`src/rtl/mips_seq_ctrl_if.sv`:
```
// Instruction/data memory req-ack handshake bundle shared by the sequencer and its memories.
interface mips_seq_ctrl_if;
  logic imem_req;
  logic imem_ack;
  logic dmem_req;
  logic dmem_we;
  logic dmem_ack;

  modport master (
    output imem_req,
    output dmem_req,
    output dmem_we,
    input  imem_ack,
    input  dmem_ack
  );

  modport slave (
    input  imem_req,
    input  dmem_req,
    input  dmem_we,
    output imem_ack,
    output dmem_ack
  );
endinterface

```
`src/rtl/mips_seq_ctrl.sv`:
```
// Multi-cycle FETCH/DECODE/EXEC/MEM/WB sequencer for the 8-bit MIPS-style datapath.
// Optional retired-instruction counter enabled by defining MIPS_SEQ_RETIRE_CNT_EN.
module mips_seq_ctrl #(
  parameter int WAIT_MAX = 15,
  parameter int WAIT_W   = 4
) (
  input  logic                  clk,
  input  logic                  reset,
  input  logic [2:0]            opcode,
  input  logic                  zero,
  mips_seq_ctrl_if.master       mem,
  output logic                  ir_we,
  output logic                  pc_we,
  output logic [1:0]            pc_src,
  output logic                  alu_src,
  output logic [1:0]            alu_ctrl,
  output logic                  mem_to_reg,
  output logic                  upper,
  output logic                  reg_we,
  output logic                  li_pending,
  output logic                  busy,
  output logic                  err
`ifdef MIPS_SEQ_RETIRE_CNT_EN
  ,
  output logic [15:0]           retired
`endif
);

  localparam logic [2:0] S_FETCH  = 3'd0;
  localparam logic [2:0] S_DECODE = 3'd1;
  localparam logic [2:0] S_EXEC   = 3'd2;
  localparam logic [2:0] S_MEM    = 3'd3;
  localparam logic [2:0] S_WB     = 3'd4;
  localparam logic [2:0] S_ERR    = 3'd5;

  localparam logic [2:0] OP_LI   = 3'b000;
  localparam logic [2:0] OP_LW   = 3'b001;
  localparam logic [2:0] OP_SW   = 3'b010;
  localparam logic [2:0] OP_ADDI = 3'b011;
  localparam logic [2:0] OP_BEQ  = 3'b100;
  localparam logic [2:0] OP_SLTI = 3'b101;
  localparam logic [2:0] OP_ADD  = 3'b110;
  localparam logic [2:0] OP_J    = 3'b111;

  localparam logic [WAIT_W-1:0] WAIT_LIM = WAIT_W'(WAIT_MAX);

  logic [2:0]        state_q, state_d;
  logic [WAIT_W-1:0] wait_q, wait_d;
  logic              li_pending_q, li_pending_d;
  logic              retire;
  logic [2:0]        alu_sel;

  // {alu_src, alu_ctrl}; li loads the upper half first (pass-upper), then adds the lower half
  function automatic logic [2:0] alu_decode(input logic [2:0] op, input logic lp);
    case (op)
      OP_LI:                alu_decode = lp ? 3'b100 : 3'b111;
      OP_LW, OP_SW, OP_ADDI: alu_decode = 3'b100;
      OP_SLTI:              alu_decode = 3'b110;
      OP_BEQ:               alu_decode = 3'b001;
      default:              alu_decode = 3'b000;
    endcase
  endfunction

  assign alu_sel = alu_decode(opcode, li_pending_q);

  always_comb begin
    state_d      = state_q;
    wait_d       = '0;
    li_pending_d = li_pending_q;
    retire       = 1'b0;
    mem.imem_req = 1'b0;
    mem.dmem_req = 1'b0;
    mem.dmem_we  = 1'b0;
    ir_we        = 1'b0;
    pc_we        = 1'b0;
    pc_src       = 2'b00;
    alu_src      = 1'b0;
    alu_ctrl     = 2'b00;
    mem_to_reg   = 1'b0;
    upper        = 1'b0;
    reg_we       = 1'b0;
    if (state_q == S_EXEC || state_q == S_MEM || state_q == S_WB) begin
      alu_src  = alu_sel[2];
      alu_ctrl = alu_sel[1:0];
    end
    case (state_q)
      S_FETCH: begin
        mem.imem_req = 1'b1;
        if (mem.imem_ack) begin
          ir_we   = 1'b1;
          pc_we   = 1'b1;
          state_d = S_DECODE;
        end else begin
          wait_d = wait_q + 1'b1;
          if (WAIT_MAX != 0 && wait_d == WAIT_LIM) state_d = S_ERR;
        end
      end
      S_DECODE: begin
        if (opcode != OP_LI) li_pending_d = 1'b0;
        if (opcode == OP_J) begin
          pc_we   = 1'b1;
          pc_src  = 2'b10;
          retire  = 1'b1;
          state_d = S_FETCH;
        end else begin
          state_d = S_EXEC;
        end
      end
      S_EXEC: begin
        if (opcode == OP_BEQ) begin
          pc_we   = zero;
          pc_src  = zero ? 2'b01 : 2'b00;
          retire  = 1'b1;
          state_d = S_FETCH;
        end else if (opcode == OP_LW || opcode == OP_SW) begin
          state_d = S_MEM;
        end else begin
          state_d = S_WB;
        end
      end
      S_MEM: begin
        mem.dmem_req = 1'b1;
        mem.dmem_we  = (opcode == OP_SW);
        if (mem.dmem_ack) begin
          retire  = (opcode == OP_SW);
          state_d = (opcode == OP_SW) ? S_FETCH : S_WB;
        end else begin
          wait_d = wait_q + 1'b1;
          if (WAIT_MAX != 0 && wait_d == WAIT_LIM) state_d = S_ERR;
        end
      end
      S_WB: begin
        reg_we       = 1'b1;
        mem_to_reg   = (opcode == OP_LW) || (opcode == OP_LI);
        upper        = (opcode == OP_LI);
        li_pending_d = (opcode == OP_LI) ? ~li_pending_q : 1'b0;
        retire       = 1'b1;
        state_d      = S_FETCH;
      end
      S_ERR: state_d = S_ERR;
      default: state_d = S_FETCH;
    endcase
    // A reset cycle aborts whatever the state was doing: no strobe or request leaves the block
    if (reset) begin
      retire       = 1'b0;
      mem.imem_req = 1'b0;
      mem.dmem_req = 1'b0;
      mem.dmem_we  = 1'b0;
      ir_we        = 1'b0;
      pc_we        = 1'b0;
      pc_src       = 2'b00;
      alu_src      = 1'b0;
      alu_ctrl     = 2'b00;
      mem_to_reg   = 1'b0;
      upper        = 1'b0;
      reg_we       = 1'b0;
    end
  end

  always_ff @(posedge clk) begin
    if (reset) begin
      state_q      <= S_FETCH;
      wait_q       <= '0;
      li_pending_q <= 1'b0;
    end else begin
      state_q      <= state_d;
      wait_q       <= wait_d;
      li_pending_q <= li_pending_d;
    end
  end

  assign li_pending = li_pending_q;
  assign busy       = (state_q != S_ERR);
  assign err        = (state_q == S_ERR);

`ifdef MIPS_SEQ_RETIRE_CNT_EN
  logic [15:0] retired_q;

  always_ff @(posedge clk) begin
    if (reset)       retired_q <= '0;
    else if (retire) retired_q <= retired_q + 16'd1;
  end

  assign retired = retired_q;
`else
  logic unused_retire;
  assign unused_retire = retire;
`endif

endmodule

```
`src/flat_wrapper.sv`:
```
// flat-port wrapper written by rule: the top's interface ports become plain ports
module mips_seq_ctrl_flat 
#(
  parameter int WAIT_MAX = 15,
  parameter int WAIT_W   = 4
)
  (clk, reset, opcode, zero, ir_we, pc_we, pc_src, alu_src, alu_ctrl, mem_to_reg, upper, reg_we, li_pending, busy, err, mem_imem_req, mem_dmem_req, mem_dmem_we, mem_imem_ack, mem_dmem_ack);
  mips_seq_ctrl_if mem_i ();
  input  logic clk;
  input  logic reset;
  input  logic [2:0] opcode;
  input  logic zero;
  output logic ir_we;
  output logic pc_we;
  output logic [1:0] pc_src;
  output logic alu_src;
  output logic [1:0] alu_ctrl;
  output logic mem_to_reg;
  output logic upper;
  output logic reg_we;
  output logic li_pending;
  output logic busy;
  output logic err;
  output wire logic [$bits(mem_i.imem_req)-1:0] mem_imem_req;
  output wire logic [$bits(mem_i.dmem_req)-1:0] mem_dmem_req;
  output wire logic [$bits(mem_i.dmem_we)-1:0] mem_dmem_we;
  input wire logic [$bits(mem_i.imem_ack)-1:0] mem_imem_ack;
  input wire logic [$bits(mem_i.dmem_ack)-1:0] mem_dmem_ack;
  assign mem_imem_req = mem_i.imem_req;
  assign mem_dmem_req = mem_i.dmem_req;
  assign mem_dmem_we = mem_i.dmem_we;
  assign mem_i.imem_ack = mem_imem_ack;
  assign mem_i.dmem_ack = mem_dmem_ack;
  mips_seq_ctrl #(.WAIT_MAX(WAIT_MAX), .WAIT_W(WAIT_W)) u_core (.clk(clk), .reset(reset), .opcode(opcode), .zero(zero), .mem(mem_i), .ir_we(ir_we), .pc_we(pc_we), .pc_src(pc_src), .alu_src(alu_src), .alu_ctrl(alu_ctrl), .mem_to_reg(mem_to_reg), .upper(upper), .reg_we(reg_we), .li_pending(li_pending), .busy(busy), .err(err));
endmodule
```
`config.mk`:
```
export PLATFORM = asap7
export DESIGN_NAME = mips_seq_ctrl_flat
export DESIGN_NICKNAME = d
export VERILOG_FILES = /design/src/rtl/mips_seq_ctrl_if.sv /design/src/rtl/mips_seq_ctrl.sv /design/src/flat_wrapper.sv
export SDC_FILE = /design/constraint.sdc
export NUM_CORES = 1
export LEC_CHECK = 0
export ABC_AREA = 1
export CAP_MARGIN = 20
export CORE_MARGIN = 1.5
export CORE_UTILIZATION = 30
export CORNER = BC
export DETAILED_ROUTE_END_ITERATION = 16
export DONT_BUFFER_PORTS = 1
export PLACE_DENSITY_LB_ADDON = 0.15
export SLEW_MARGIN = 10
export SYNTH_ARGS = -nofsm -noshare
export SYNTH_HDL_FRONTEND = slang
export SYNTH_SLANG_ARGS = --single-unit
```
`constraint.sdc`:
```
# times in ps, capacitances in fF
create_clock -name clk -period 140 [get_ports clk]
set_input_delay 35 -clock clk [delete_from_list [all_inputs] [get_ports clk]]
set_output_delay 35 -clock clk [all_outputs]
set_load 2 [all_outputs]
```
==> After elaboration in Yosys (flattened, before gate mapping) <==
Cells that the tools add are included.
{ "op_classes": {"addsub": 1, "reduce_logical": 10, "eq_ne": 14, "bitwise_logic": 1, "n_mux": 44} }
{ "ops": {"columns": ["op", "n"], "rows": [
  ["1-bit 2-to-1 mux", 23],
  ["3-bit 2-to-1 mux", 6],
  ["3-bit == test, second input constant", 5],
  ["3-bit case mux with 5 select lines", 1],
  ["2-bit 2-to-1 mux", 7],
  ["3-bit by 2-bit == test with 1-bit output, second input constant", 4],
  ["3-bit case mux with 4 select lines", 1],
  ["4-bit 2-to-1 mux", 2],
  ["4-bit case mux with 2 select lines", 1],
  ["3-bit by 1-bit == test with 1-bit output, second input constant", 2],
  ["3-bit zero test", 2],
  ["4-bit by 1-bit adder with 4-bit output, second input constant", 1],
  ["4-bit == test, second input constant", 1],
  ["1-bit logical OR", 4],
  ["2-bit case mux with 2 select lines", 1],
  ["3-bit inequality test, second input constant", 1],
  ["1-bit case mux with 3 select lines", 1],
  ["3-bit nonzero test", 1],
  ["3-bit OR reduction", 1],
  ["2-bit by 1-bit inequality test with 1-bit output, second input constant", 1],
  ["1-bit case mux with 2 select lines", 1],
  ["2-bit AND reduction", 1],
  ["2-bit nonzero test", 1],
  ["1-bit inverter", 1]
]} }
{ "word_totals": {"out_inout_bits": 16, "reg_bits": 8, "inputBits": 8} }

==> Depth between registers and ports, before layout <==
Gate-level depths: netlist of run 1.
{ "depth": {"ltp_word": 5, "depth_mapped": 7, "mapped_depth_nobuf": 6} }

==> Least setup slack after synthesis of run 1 <==
Ideal clock, no wire load.
{ "synth_timing": {"path_type": "flip-flop to output port", "startpoint": "reg u_core.state_q[2]", "endpoint": "out mem_dmem_we", "setup_slack_ps": -24.1, "arrival_time_ps": 129.1, "stages_incl_launch_ff": 6, "cell_sequence": "DFFHQNx1 INVx6 NOR2x2 NAND2x2 NOR2x2 AND2x2"} }
{ "synth_between": {"elab_chain_cells": 3} }
{ "synth_lines": {"columns": ["item", "line", "text"], "rows": [
  ["start: declaration", "mips_seq_ctrl.sv:47", "logic [2:0] state_q, state_d;"],
  ["start signal: assignment", "mips_seq_ctrl.sv:166", "state_q <= state_d;"],
  ["3-bit by 2-bit == test with 1-bit output", "mips_seq_ctrl.sv:86", "case (state_q)"],
  ["1-bit 2-to-1 mux", "mips_seq_ctrl.sv:86", null],
  ["1-bit 2-to-1 mux", "mips_seq_ctrl.sv:144", "if (reset) begin"],
  ["end: declaration", "flat_wrapper.sv:26", "output wire logic [$bits(mem_i.dmem_we)-1:0] mem_dmem_we;"]
]} }
No other way between the ends.

==> Worst setup path in the final report of run 1 <==
{ "layout_timing": {"startpoint": "reg u_core.state_q[2]", "endpoint": "out mem_to_reg"} }
{ "layout_between": {"elab_chain_cells": 3} }
{ "layout_lines": {"columns": ["item", "line", "text"], "rows": [
  ["3-bit == test", "mips_seq_ctrl.sv:86", null],
  ["1-bit 2-to-1 mux", "mips_seq_ctrl.sv:86", null],
  ["1-bit 2-to-1 mux", "mips_seq_ctrl.sv:144", null],
  ["end: declaration", "flat_wrapper.sv:18", "output logic mem_to_reg;"]
]} }
No other way between the ends.

==> results of run 1 <==
-- layer usage --
layer,up-vias,part of all wire (%),track usage [%]
M1,377,-,-
M2,455,36,7.421
M3,37,51,8.224
M4,20,5.0,1.427
M5,0,7.3,2.022
M6,0,0,0
M7,-,0,0
-- flip-flops by register name, indices dropped and copies added, names as in the netlist --
register	cells
u_core.wait_q	4
u_core.state_q	3
u_core.li_pending	1
-- critical path, stage by stage, from the launching register on --
cell	delay, ps
DFFHQNx2	54
BUFx6f	19
NOR2x2	11
NAND2x2	9
INVx2	9
AND3x4	20
-- Yosys cell counts (3+ instances only) --
cell type,count
INVx1,14
NOR2x1,13
AOI21x1,10
NAND2x1,9
DFFHQNx1,8
AND3x1,7
OAI21x1,7
AND2x2,5
NAND2x2,3
NOR2x2,3
-- cell families (layout without fill, tap and decap cells) --
logic type / Yosys count / count (layout) / synth area share (%)
AND/OR/NAND/NOR: 45 / 45 / 38.85
AO/OA/AOI/OAI: 24 / 24 / 25.99
buffers and inverters: 21 / 48 / 10.57
flip-flops: 8 / 8 / 20.38
XOR/XNOR: 3 / 3 / 4.204
-- power by group through the flow --
| stage | combinational, W | sequential (W) | clock (W) |
|---|---|---|---|
| after floorplan | 0.000261 | 0.000143 | 0 |
| after global placement | 0.000348 | 0.000142 | 0 |
| after detailed placement | 0.000348 | 0.000142 | 0 |
| after CTS | 0.000452 | 0.000139 | 0.0000597 |
| after global routing | 0.000472 | 0.000140 | 0.0000623 |
| final | 0.000455 | 0.000139 | 0.0000574 |
-- worst min path at each step --
stage / from / end / slack [ps] / cells past startpoint
global route: reset / u_core.li_pending / 12 / 2
detailed placement: reset / u_core.li_pending / 43 / 2
finish: reset / u_core.li_pending / 13 / 2
floorplan: reset / u_core.li_pending / 41 / 2
global placement: reset / u_core.li_pending / 43 / 2
CTS: reset / u_core.li_pending / 12 / 2
-- through the flow --
stage               instance area, um2  utilization, %  hold slack, ps  TNS, ps
finish                           16.37           44.78           13.36   -735.6
CTS                              16.15           44.18           12.23   -730.2
detailed placement               14.22           38.88           43.15   -253.4
global route                     16.37           44.78           12.45   -842.3
global placement                 14.22           38.88           43.23   -250.0
floorplan                        11.47               -           41.39   -169.5
-- cell type report --
class                   count  area (um2)
flip-flops and latches      8       2.362
multi-input cells          72       8.850
clock buffers               3      0.2187
well taps                  44       1.283
inverters                  18      0.9477
fillers                   202       20.19
repair buffers             27       2.712
-- what timing repair did --
item | in CTS | in global routing
setup endpoints to repair | 23 | 23
gates resized for setup | 19 | 4
setup buffers | 6 | 3
pin swaps | 15 | 9
-- cells in the final DEF (no fill, tap or decap), types with 4 or more instances in the layout --
cell type and instances:
OAI21x1 7, BUFx6f 6, NAND2x2 5, BUFx3 21, AND2x4 4, NOR2x1 11, NOR2x2 5, INVx1 13
AOI21x1 10, AND3x4 4, DFFHQNx1 6, NAND2x1 7
==> results.yml, run 1 <==
cells_and_area:
  antenna_cells: 0
  fin_nets: 138
  drive_above_1_share_pct: 49.22
  areaGrowthSynthToFinish_pct: 43.06
  final_cells: 172
setup_path:
  cp.required_ps: 105
  worst-r2r-cell-count: 9
  worstSetupEndpointType: "output port"
  crit_path_max_fanout: 4
  crit_type: "register to output port"
  worstSetupStartpoint: "u_core.state_q[2]"
  crit_end: "mem_to_reg"
  timing.rr.start: "u_core.state_q[0]"
  cp_data_arrival_time_ps: 151
  rr_endpoint: "u_core.state_q[2]"
  reg2reg_slack_ps: -23
  cp-start-kind: "register"
routing:
  route.detailed.drc: 0
  m4WireLength_um: 13
  route.m3.wl_um: 132
  drtPass1Iterations: 2
  dr_total_vias: 889
  routedLengthm2_um: 94
  via_per_inst: 5.169
  ant_nets: 0
  wl_per_cell_um: 1.512
  drt_iter0_drc: 1
  routed_wl_um: 260
floorplan:
  core-area_um2: 36.57
  die_w_um: 9.176
  start_util_pct: 31.30
  die_area_um2: 84.20
  ios: 24
  die_y_um: 9.176
  num_rows: 22
logic_synthesis:
  syn_area_per_cell_um2: 0.1133
  synth_nets: 109
  synth_top_area_share_pct: 20.38
  synthCells: 101
  synth_seq_cells: 8
  synth_top_area_cell: "DFFHQNx1"
  synth_area_um2: 11.45
  async_flop_share_pct: 0
  seq_area_frac_synth_pct: 20.38
  yosysWarningCount: 1
  yosysUniqueCellTypes: 26
  synth_area_leaders: "DFFHQNx1 (20%), AOI21x1 (10%), NOR2x1 (9.9%)"
  synth_flop_cell: "DFFHQNx1"
pwr:
  total_power_w: 0.0006515
  vdd_ir_drop_max_mv: 9.361
  pwr-share-clk_pct: 8.8
  p_seq_share_pct: 21.3
  powerDensity_mw_per_mm2: 39790
  p_comb_share_pct: 69.9
  p_leak_nw: 11.67
  p_switching_w: 0.0002726
  swShare_pct: 41.84
  internal_power_w: 0.0003789
status:
  outcome: "finished with violations"
  violations: "setup timing"
sta:
  relSlewSlack_pct: 87.64
  tightest_slew_ps: 39.55
  rsz0062_at_grt: "yes"
  period_needed_ps: 186.4
  finalHoldViolCount: 0
  skew_ps: 1.080
  fin_crit_sh_pct: 133.1
  setup_viol: 23
  max_freq_mhz: 5366
  setup_ws_ps: -46.35
  slew_violations: 0
global_route:
  gr-total-overflow: 0
  grt_pass1_vias: 904
  grt_usage_pct: 3.943
  grt_max_degree: 10
  grt_pass1_wl_um: 424
clock_tree:
  clk_latency_ps: 27
  htreeDepth: 1
  cts_root_buf: "BUFx2"
  cts_tree: "built"
  cts.path.max_buffers: 2
  clkTransAtPathRegs_ps: 11
  cts_hold_buf: 0
  cts.sinks: 8
  numCtsBuffers: 3
placement:
  port_buffers: 0
  dpl.cell_count: 162
  dp_hpwl_um: 214.9
  dp_slack_ps: -19.40
  place_congestion: 0.4601
run:
  drv_cap: 0
worst_hold_path:
  hold_path.class: "primary input to register"
No activity file was read; power rests on OpenSTA's default activity.
==> inputs of run 2 (changes only) <==
--- a/config.mk
+++ b/config.mk
@@ -10,9 +10,11 @@
 export CORE_MARGIN = 1.5
 export CORE_UTILIZATION = 30
 export CORNER = BC
+export CTS_CLUSTER_DIAMETER = 5
 export DETAILED_ROUTE_END_ITERATION = 16
 export DONT_BUFFER_PORTS = 1
-export PLACE_DENSITY_LB_ADDON = 0.15
+export PLACE_DENSITY = 0.46
+export REMOVE_ABC_BUFFERS = 1
 export SLEW_MARGIN = 10
 export SYNTH_ARGS = -nofsm -noshare
 export SYNTH_HDL_FRONTEND = slang
==> run 2 against run 1 <==
  * Critical path type unchanged
  * Highest routed layer unchanged
  * Non-clock buffer count grew 2
  * Largest cell class unchanged
  * Design area is essentially flat
  * Register-to-register slack better by 2 ps
  * Flip-flop and latch count stayed put
  * The run still ends with setup timing unresolved
  * Via count increased by 1.0%
  * Clock-buffer cell count unchanged
  * First-iteration DRC count rose to 5.0 times the previous value
  * Largest power group unchanged
==> results.yml, run 2 (synthesis results as in run 1) <==
status:
  outcome: "finished with violations"
  violations: "setup timing"
cells_and_area:
  top_register: "u_core.wait_q"
  drive_above_1_share_pct: 46.92
  antenna_cells: 0
  final_cell_mix: "BUFx3 (22), INVx1 (13), NOR2x1 (11)"
  fin_nets: 140
  largest_reg_flops: 4
  layout_commonest_cell: "BUFx3"
  areaGrowthSynthToFinish_pct: 42.93
global_route:
  gr-total-overflow: 0
  gr-max-usage-layer: "M3"
  grt_pass1_wl_um: 417
  grt_max_degree: 10
  grt_usage_pct: 3.811
  grtUsagem3_pct: 8.079
  grt_pass1_vias: 892
  grt_use_m2_pct: 7.673
  m4_usage_pct: 1.094
placement:
  place_congestion: 0.4658
  port_buffers: 0
  dp_hpwl_um: 210.9
  dp_slack_ps: -19.89
clock_tree:
  htreeDepth: 1
  cts_root_buf: "BUFx2"
  clk_latency_ps: 27
  cts.sinks: 8
  cts_hold_buf: 0
  cts_tree: "built"
  clkTransAtPathRegs_ps: 11
  numCtsBuffers: 3
  cts.path.max_buffers: 2
routing:
  route.detailed.drc: 0
  ant_nets: 0
  drtPass1Iterations: 2
  routed_wl_um: 255
  dr_total_vias: 898
  wl_per_cell_um: 1.466
  via_per_inst: 5.161
  drt_iter0_drc: 5
sta:
  relSlewSlack_pct: 87.04
  finalHoldViolCount: 0
  skew_ps: 1.284
  slew_violations: 0
  setup_viol: 22
  setup_ws_ps: -41.65
  tightest_slew_ps: 41.47
  rsz0062_at_grt: "yes"
  period_needed_ps: 181.7
  max_freq_mhz: 5505
  fin_crit_sh_pct: 129.8
pwr:
  total_power_w: 0.0006797
  p_leak_nw: 11.53
  vdd_ir_drop_max_mv: 9.605
  powerDensity_mw_per_mm2: 41550
setup_path:
  reg2reg_slack_ps: -21
  cp_data_arrival_time_ps: 147
  timing.rr.start: "u_core.state_q[0]"
  worstSetupEndpointType: "output port"
  cp-start-kind: "register"
  cp.required_ps: 105
  rr_endpoint: "u_core.wait_q[1]"
  crit_type: "register to output port"
  worstSetupStartpoint: "u_core.state_q[0]"
  worst-r2r-cell-count: 8
  crit_path_max_fanout: 3
worst_hold_path:
  hold_path_depth: 2
  hold_path.class: "primary input to register"
  worstHoldStart: "reset"
  min_to: "u_core.li_pending"
floorplan:
  die_w_um: 9.176
  start_util_pct: 31.30
  num_rows: 22
  ios: 24
  core-area_um2: 36.57
  die_y_um: 9.176
  die_area_um2: 84.20
run:
  drv_cap: 0
==> run 2: what timing repair did <==
item | 4_1_cts | 5_1_grt
cloned | 0 | 0
pin swaps | 20 | 11
setup endpoints to repair | 22 | 23
gates resized for setup | 15 | 6
endpoints found under the hold margin | 0 | 0
setup buffers | 9 | 3
==> run 2: metrics by stage <==
stage | hold WS [ps] | util [%] | cells | TNS, ps | instance area (um2)
after floorplan | 41.39 | - | 98 | -320.5 | 11.15
after CTS | 12.65 | 43.50 | 171 | -695.2 | 15.91
after detailed placement | 43.04 | 38.40 | 159 | -239.0 | 14.04
after global placement | 43.15 | 38.40 | 159 | -230.1 | 14.04
final | 13.84 | 44.74 | 174 | -674.8 | 16.36
after global routing | 13.28 | 44.74 | 174 | -777.2 | 16.36
==> run 2: worst max-delay path by stage <==
stage,end,slack (ps),cells past startpoint
2_1_floorplan,mem_to_reg,-31,5
3_5_place_dp,upper,-20,5
6_report,pc_we,-42,5
4_1_cts,upper,-42,5
5_1_grt,pc_we,-47,5
3_3_place_gp,mem_dmem_we,-19,5
==> run 2: power by group <==
group	switching, W	total [W]	internal [W]
clock	0.0000278	0.0000565	0.0000287
sequential	0.0000192	0.000137	0.000118
combinational	0.000237	0.000486	0.000249
==> run 2: layer usage <==
layer	routed length [um]	part of all wire (%)	up-vias
M5	11	4.3	0
M7	0	0	-
M3	135	53	30
M2	97	38	471
M6	0	0	0
M1	-	-	380
M4	11	4.3	17
==> run 2: critical path, stage by stage, from the launching register on <==
cell and delay [ps]:
DFFHQNx2 51, NAND2x2 17, NOR2x2 14, AND2x4 16, AOI21x1 9, AOI21x1 11
==> run 2: final cells by class <==
type	instances	area (um2)
Fill cell	188	20.21
Multi-Input combinational cell	72	8.617
Timing Repair Buffer	29	2.945
Sequential cell	8	2.347
Tap cell	44	1.283
Inverter	18	0.9477
Clock buffer	3	0.2187
==> inputs of run 3 (changes only) <==
--- a/config.mk
+++ b/config.mk
@@ -5,7 +5,6 @@
 export SDC_FILE = /design/constraint.sdc
 export NUM_CORES = 1
 export LEC_CHECK = 0
-export ABC_AREA = 1
 export CAP_MARGIN = 20
 export CORE_MARGIN = 1.5
 export CORE_UTILIZATION = 30
==> run 3 against run 2 <==
  * The flow still finishes with violations (setup timing)
  * Largest power group unchanged
  * Core utilization fell by 0.49 points
  * Clock power rose by 6.5%
  * Routed wire length rose by 1.2%
  * Highest routed layer unchanged
  * Critical endpoint unchanged
  * Die area fell by 4.4%
  * Sequential share of layout area rose by 1.5 points
  * Fmax fell by 6.1%
  * Via count rose by 1.0%
  * Worst hold slack got worse by 2.2 ps
==> results.yml, run 3 <==
logic_synthesis:
  synthAdderAreaFrac_pct: 0
  synth_top_area_share_pct: 21.80
  syn_area_per_cell_um2: 0.1115
  synth_top_area_cell: "DFFHQNx1"
  yosysMostFrequentCell: "INVx1"
  seq_area_frac_synth_pct: 21.80
  synth_area_leaders: "DFFHQNx1 (22%), AND3x1 (9.8%), INVx1 (6.1%)"
  synth_commonest_cells: "INVx1 (15), AND3x1 (12), DFFHQNx1 (8)"
  synth_area_um2: 10.70
  synth-xor-area-share_pct: 4.496
  synthCells: 96
  yosysWarningCount: 1
  async_flop_share_pct: 0
  synthSimpleGateAreaFrac_pct: 39.10
  synth_seq_cells: 8
  synth_flop_cell: "DFFHQNx1"
  synth_comb_area_leader: "simple AND/OR/NAND/NOR gates"
  yosysUniqueCellTypes: 27
  synth_compound_area_share_pct: 21.12
placement:
  dp_slack_ps: -23.11
  place_congestion: 0.4853
  dp_hpwl_um: 212.7
  port_buffers: 0
routing:
  drtPass1Iterations: 3
  wl_per_cell_um: 1.573
  ant_nets: 0
  routed_wl_um: 258
  dr_total_vias: 907
  drt_iter0_drc: 12
  route.detailed.drc: 0
  via_per_inst: 5.530
pwr:
  total_power_w: 0.0002753
  p_leak_nw: 10.86
  powerDensity_mw_per_mm2: 18480
  vdd_ir_drop_max_mv: 4.282
setup_path:
  cp-start-kind: "register"
  cp_data_arrival_time_ps: 158
  worstSetupEndpointType: "output port"
  worstPathCellList: "BUFx6f > AND3x1 > AND2x2 > OR3x2"
  slowest_delay_ps: 55
  crit_buf_inv: 1
  crit_family: "simple AND/OR/NAND/NOR gates"
  crit_type: "register to output port"
  crit_path_max_fanout: 4
  cp.required_ps: 105
  cpMaxStageDelayCell: "DFFHQNx2"
cells_and_area:
  final_cell_mix: "BUFx3 (23), INVx1 (12), AND3x1 (11)"
  antenna_cells: 0
  fin_nets: 132
  largest_reg_flops: 4
  areaGrowthSynthToFinish_pct: 39.23
  layout_commonest_cell: "BUFx3"
  fillers: 202
  drive_above_1_share_pct: 53.28
  top_register: "u_core.wait_q"
sta:
  period_needed_ps: 193.4
  tightest_slew_ps: 34.74
  setup_ws_ps: -53.39
  relSlewSlack_pct: 89.14
  slew_violations: 0
  rsz0062_at_grt: "yes"
  setup_viol: 22
  fin_crit_sh_pct: 138.1
  max_freq_mhz: 5171
  skew_ps: 1.351
  finalHoldViolCount: 0
worst_hold_path:
  hold_path.class: "primary input to register"
clock_tree:
  htreeDepth: 1
  cts.path.max_buffers: 2
  cts_tree: "built"
  clk_latency_ps: 28
  cts_root_buf: "BUFx2"
  clkTransAtPathRegs_ps: 12
  cts.sinks: 8
  numCtsBuffers: 3
floorplan:
  die_y_um: 8.972
  ios: 24
  start_util_pct: 31.78
  die_area_um2: 80.50
  num_rows: 21
  die_w_um: 8.972
  core-area_um2: 33.68
global_route:
  grt_pass1_vias: 869
  gr-total-overflow: 0
  grt_max_degree: 13
  grt_usage_pct: 3.945
  grt_pass1_wl_um: 395
run:
  drv_cap: 0
status:
  violations: "setup timing"
  outcome: "finished with violations"
[run 3: kinds of logic (layout without fill, tap and decap cells)]
| kind of cell | count (synthesis) | in the layout |
|---|---|---|
| flip-flops | 8 | 8 |
| buffers and inverters | 23 | 49 |
| XOR/XNOR | 3 | 3 |
| AND/OR/NAND/NOR | 44 | 44 |
| AO/OA/AOI/OAI | 18 | 18 |
[run 3: worst register-to-register path, stage by stage, from the launching register on]
cell and delay [ps]:
DFFHQNx2 55, BUFx6f 19, BUFx3 13, AND3x4 22, BUFx6f 14, AO21x1 18, OA31x2 17
[run 3: cell type report]
class | count | area (um2) | area share, %
clock buffer | 3 | 0.2187 | 1.468
inverter | 16 | 0.8019 | 5.382
multi-input combinational | 65 | 7.334 | 49.22
sequential | 8 | 2.362 | 15.85
tap | 42 | 1.225 | 8.219
timing repair buffer | 30 | 2.960 | 19.86
[run 3: where the power goes]
group | switching [W] | internal (W)
clock | 0.0000314 | 0.0000288
combinational | 0.0000460 | 0.0000658
sequential | 0.00000871 | 0.0000946
total | 0.0000861 | 0.000189
[run 3: final timing paths]
kind / from / end / slack, ps / cells past startpoint
worst max-delay path: u_core.state_q[1] / pc_we / -53 / 4
worst min register to register: u_core.wait_q[0] / u_core.wait_q[2] / 51 / 2
worst min-delay path: reset / u_core.li_pending / 12 / 2
worst max register to register: u_core.state_q[1] / u_core.state_q[0] / -21 / 6
[run 3: metal layers]
metal / routed length, um / GRT usage, % / vias up
M1: - / - / 378
M2: 100 / 8.482 / 469
M3: 119 / 7.257 / 44
M4: 23 / 1.615 / 16
M5: 14 / 2.054 / 0
M6: 0 / 0 / 0
M7: 0 / 0 / -
[run 3: through the flow]
stage | instances | instance area [um2] | TNS (ps) | hold slack [ps] | util (%)
after floorplan | 89 | 9.987 | -241.6 | 29.73 | -
after global placement | 156 | 13.40 | -301.9 | 30.34 | 39.78
after detailed placement | 156 | 13.40 | -299.6 | 30.53 | 39.78
after CTS | 161 | 14.24 | -725.0 | 11.46 | 42.29
after global routing | 164 | 14.90 | -877.2 | 10.95 | 44.24
final | 164 | 14.90 | -798.9 | 11.63 | 44.24
[run 3: what timing repair did]
item,in CTS,in global routing
setup endpoints to repair,22,23
pin swaps,4,13
cloned,0,0
setup buffers,1,5
endpoints found under the hold margin,1,0
hold buffers,1,0
resized for setup,12,10
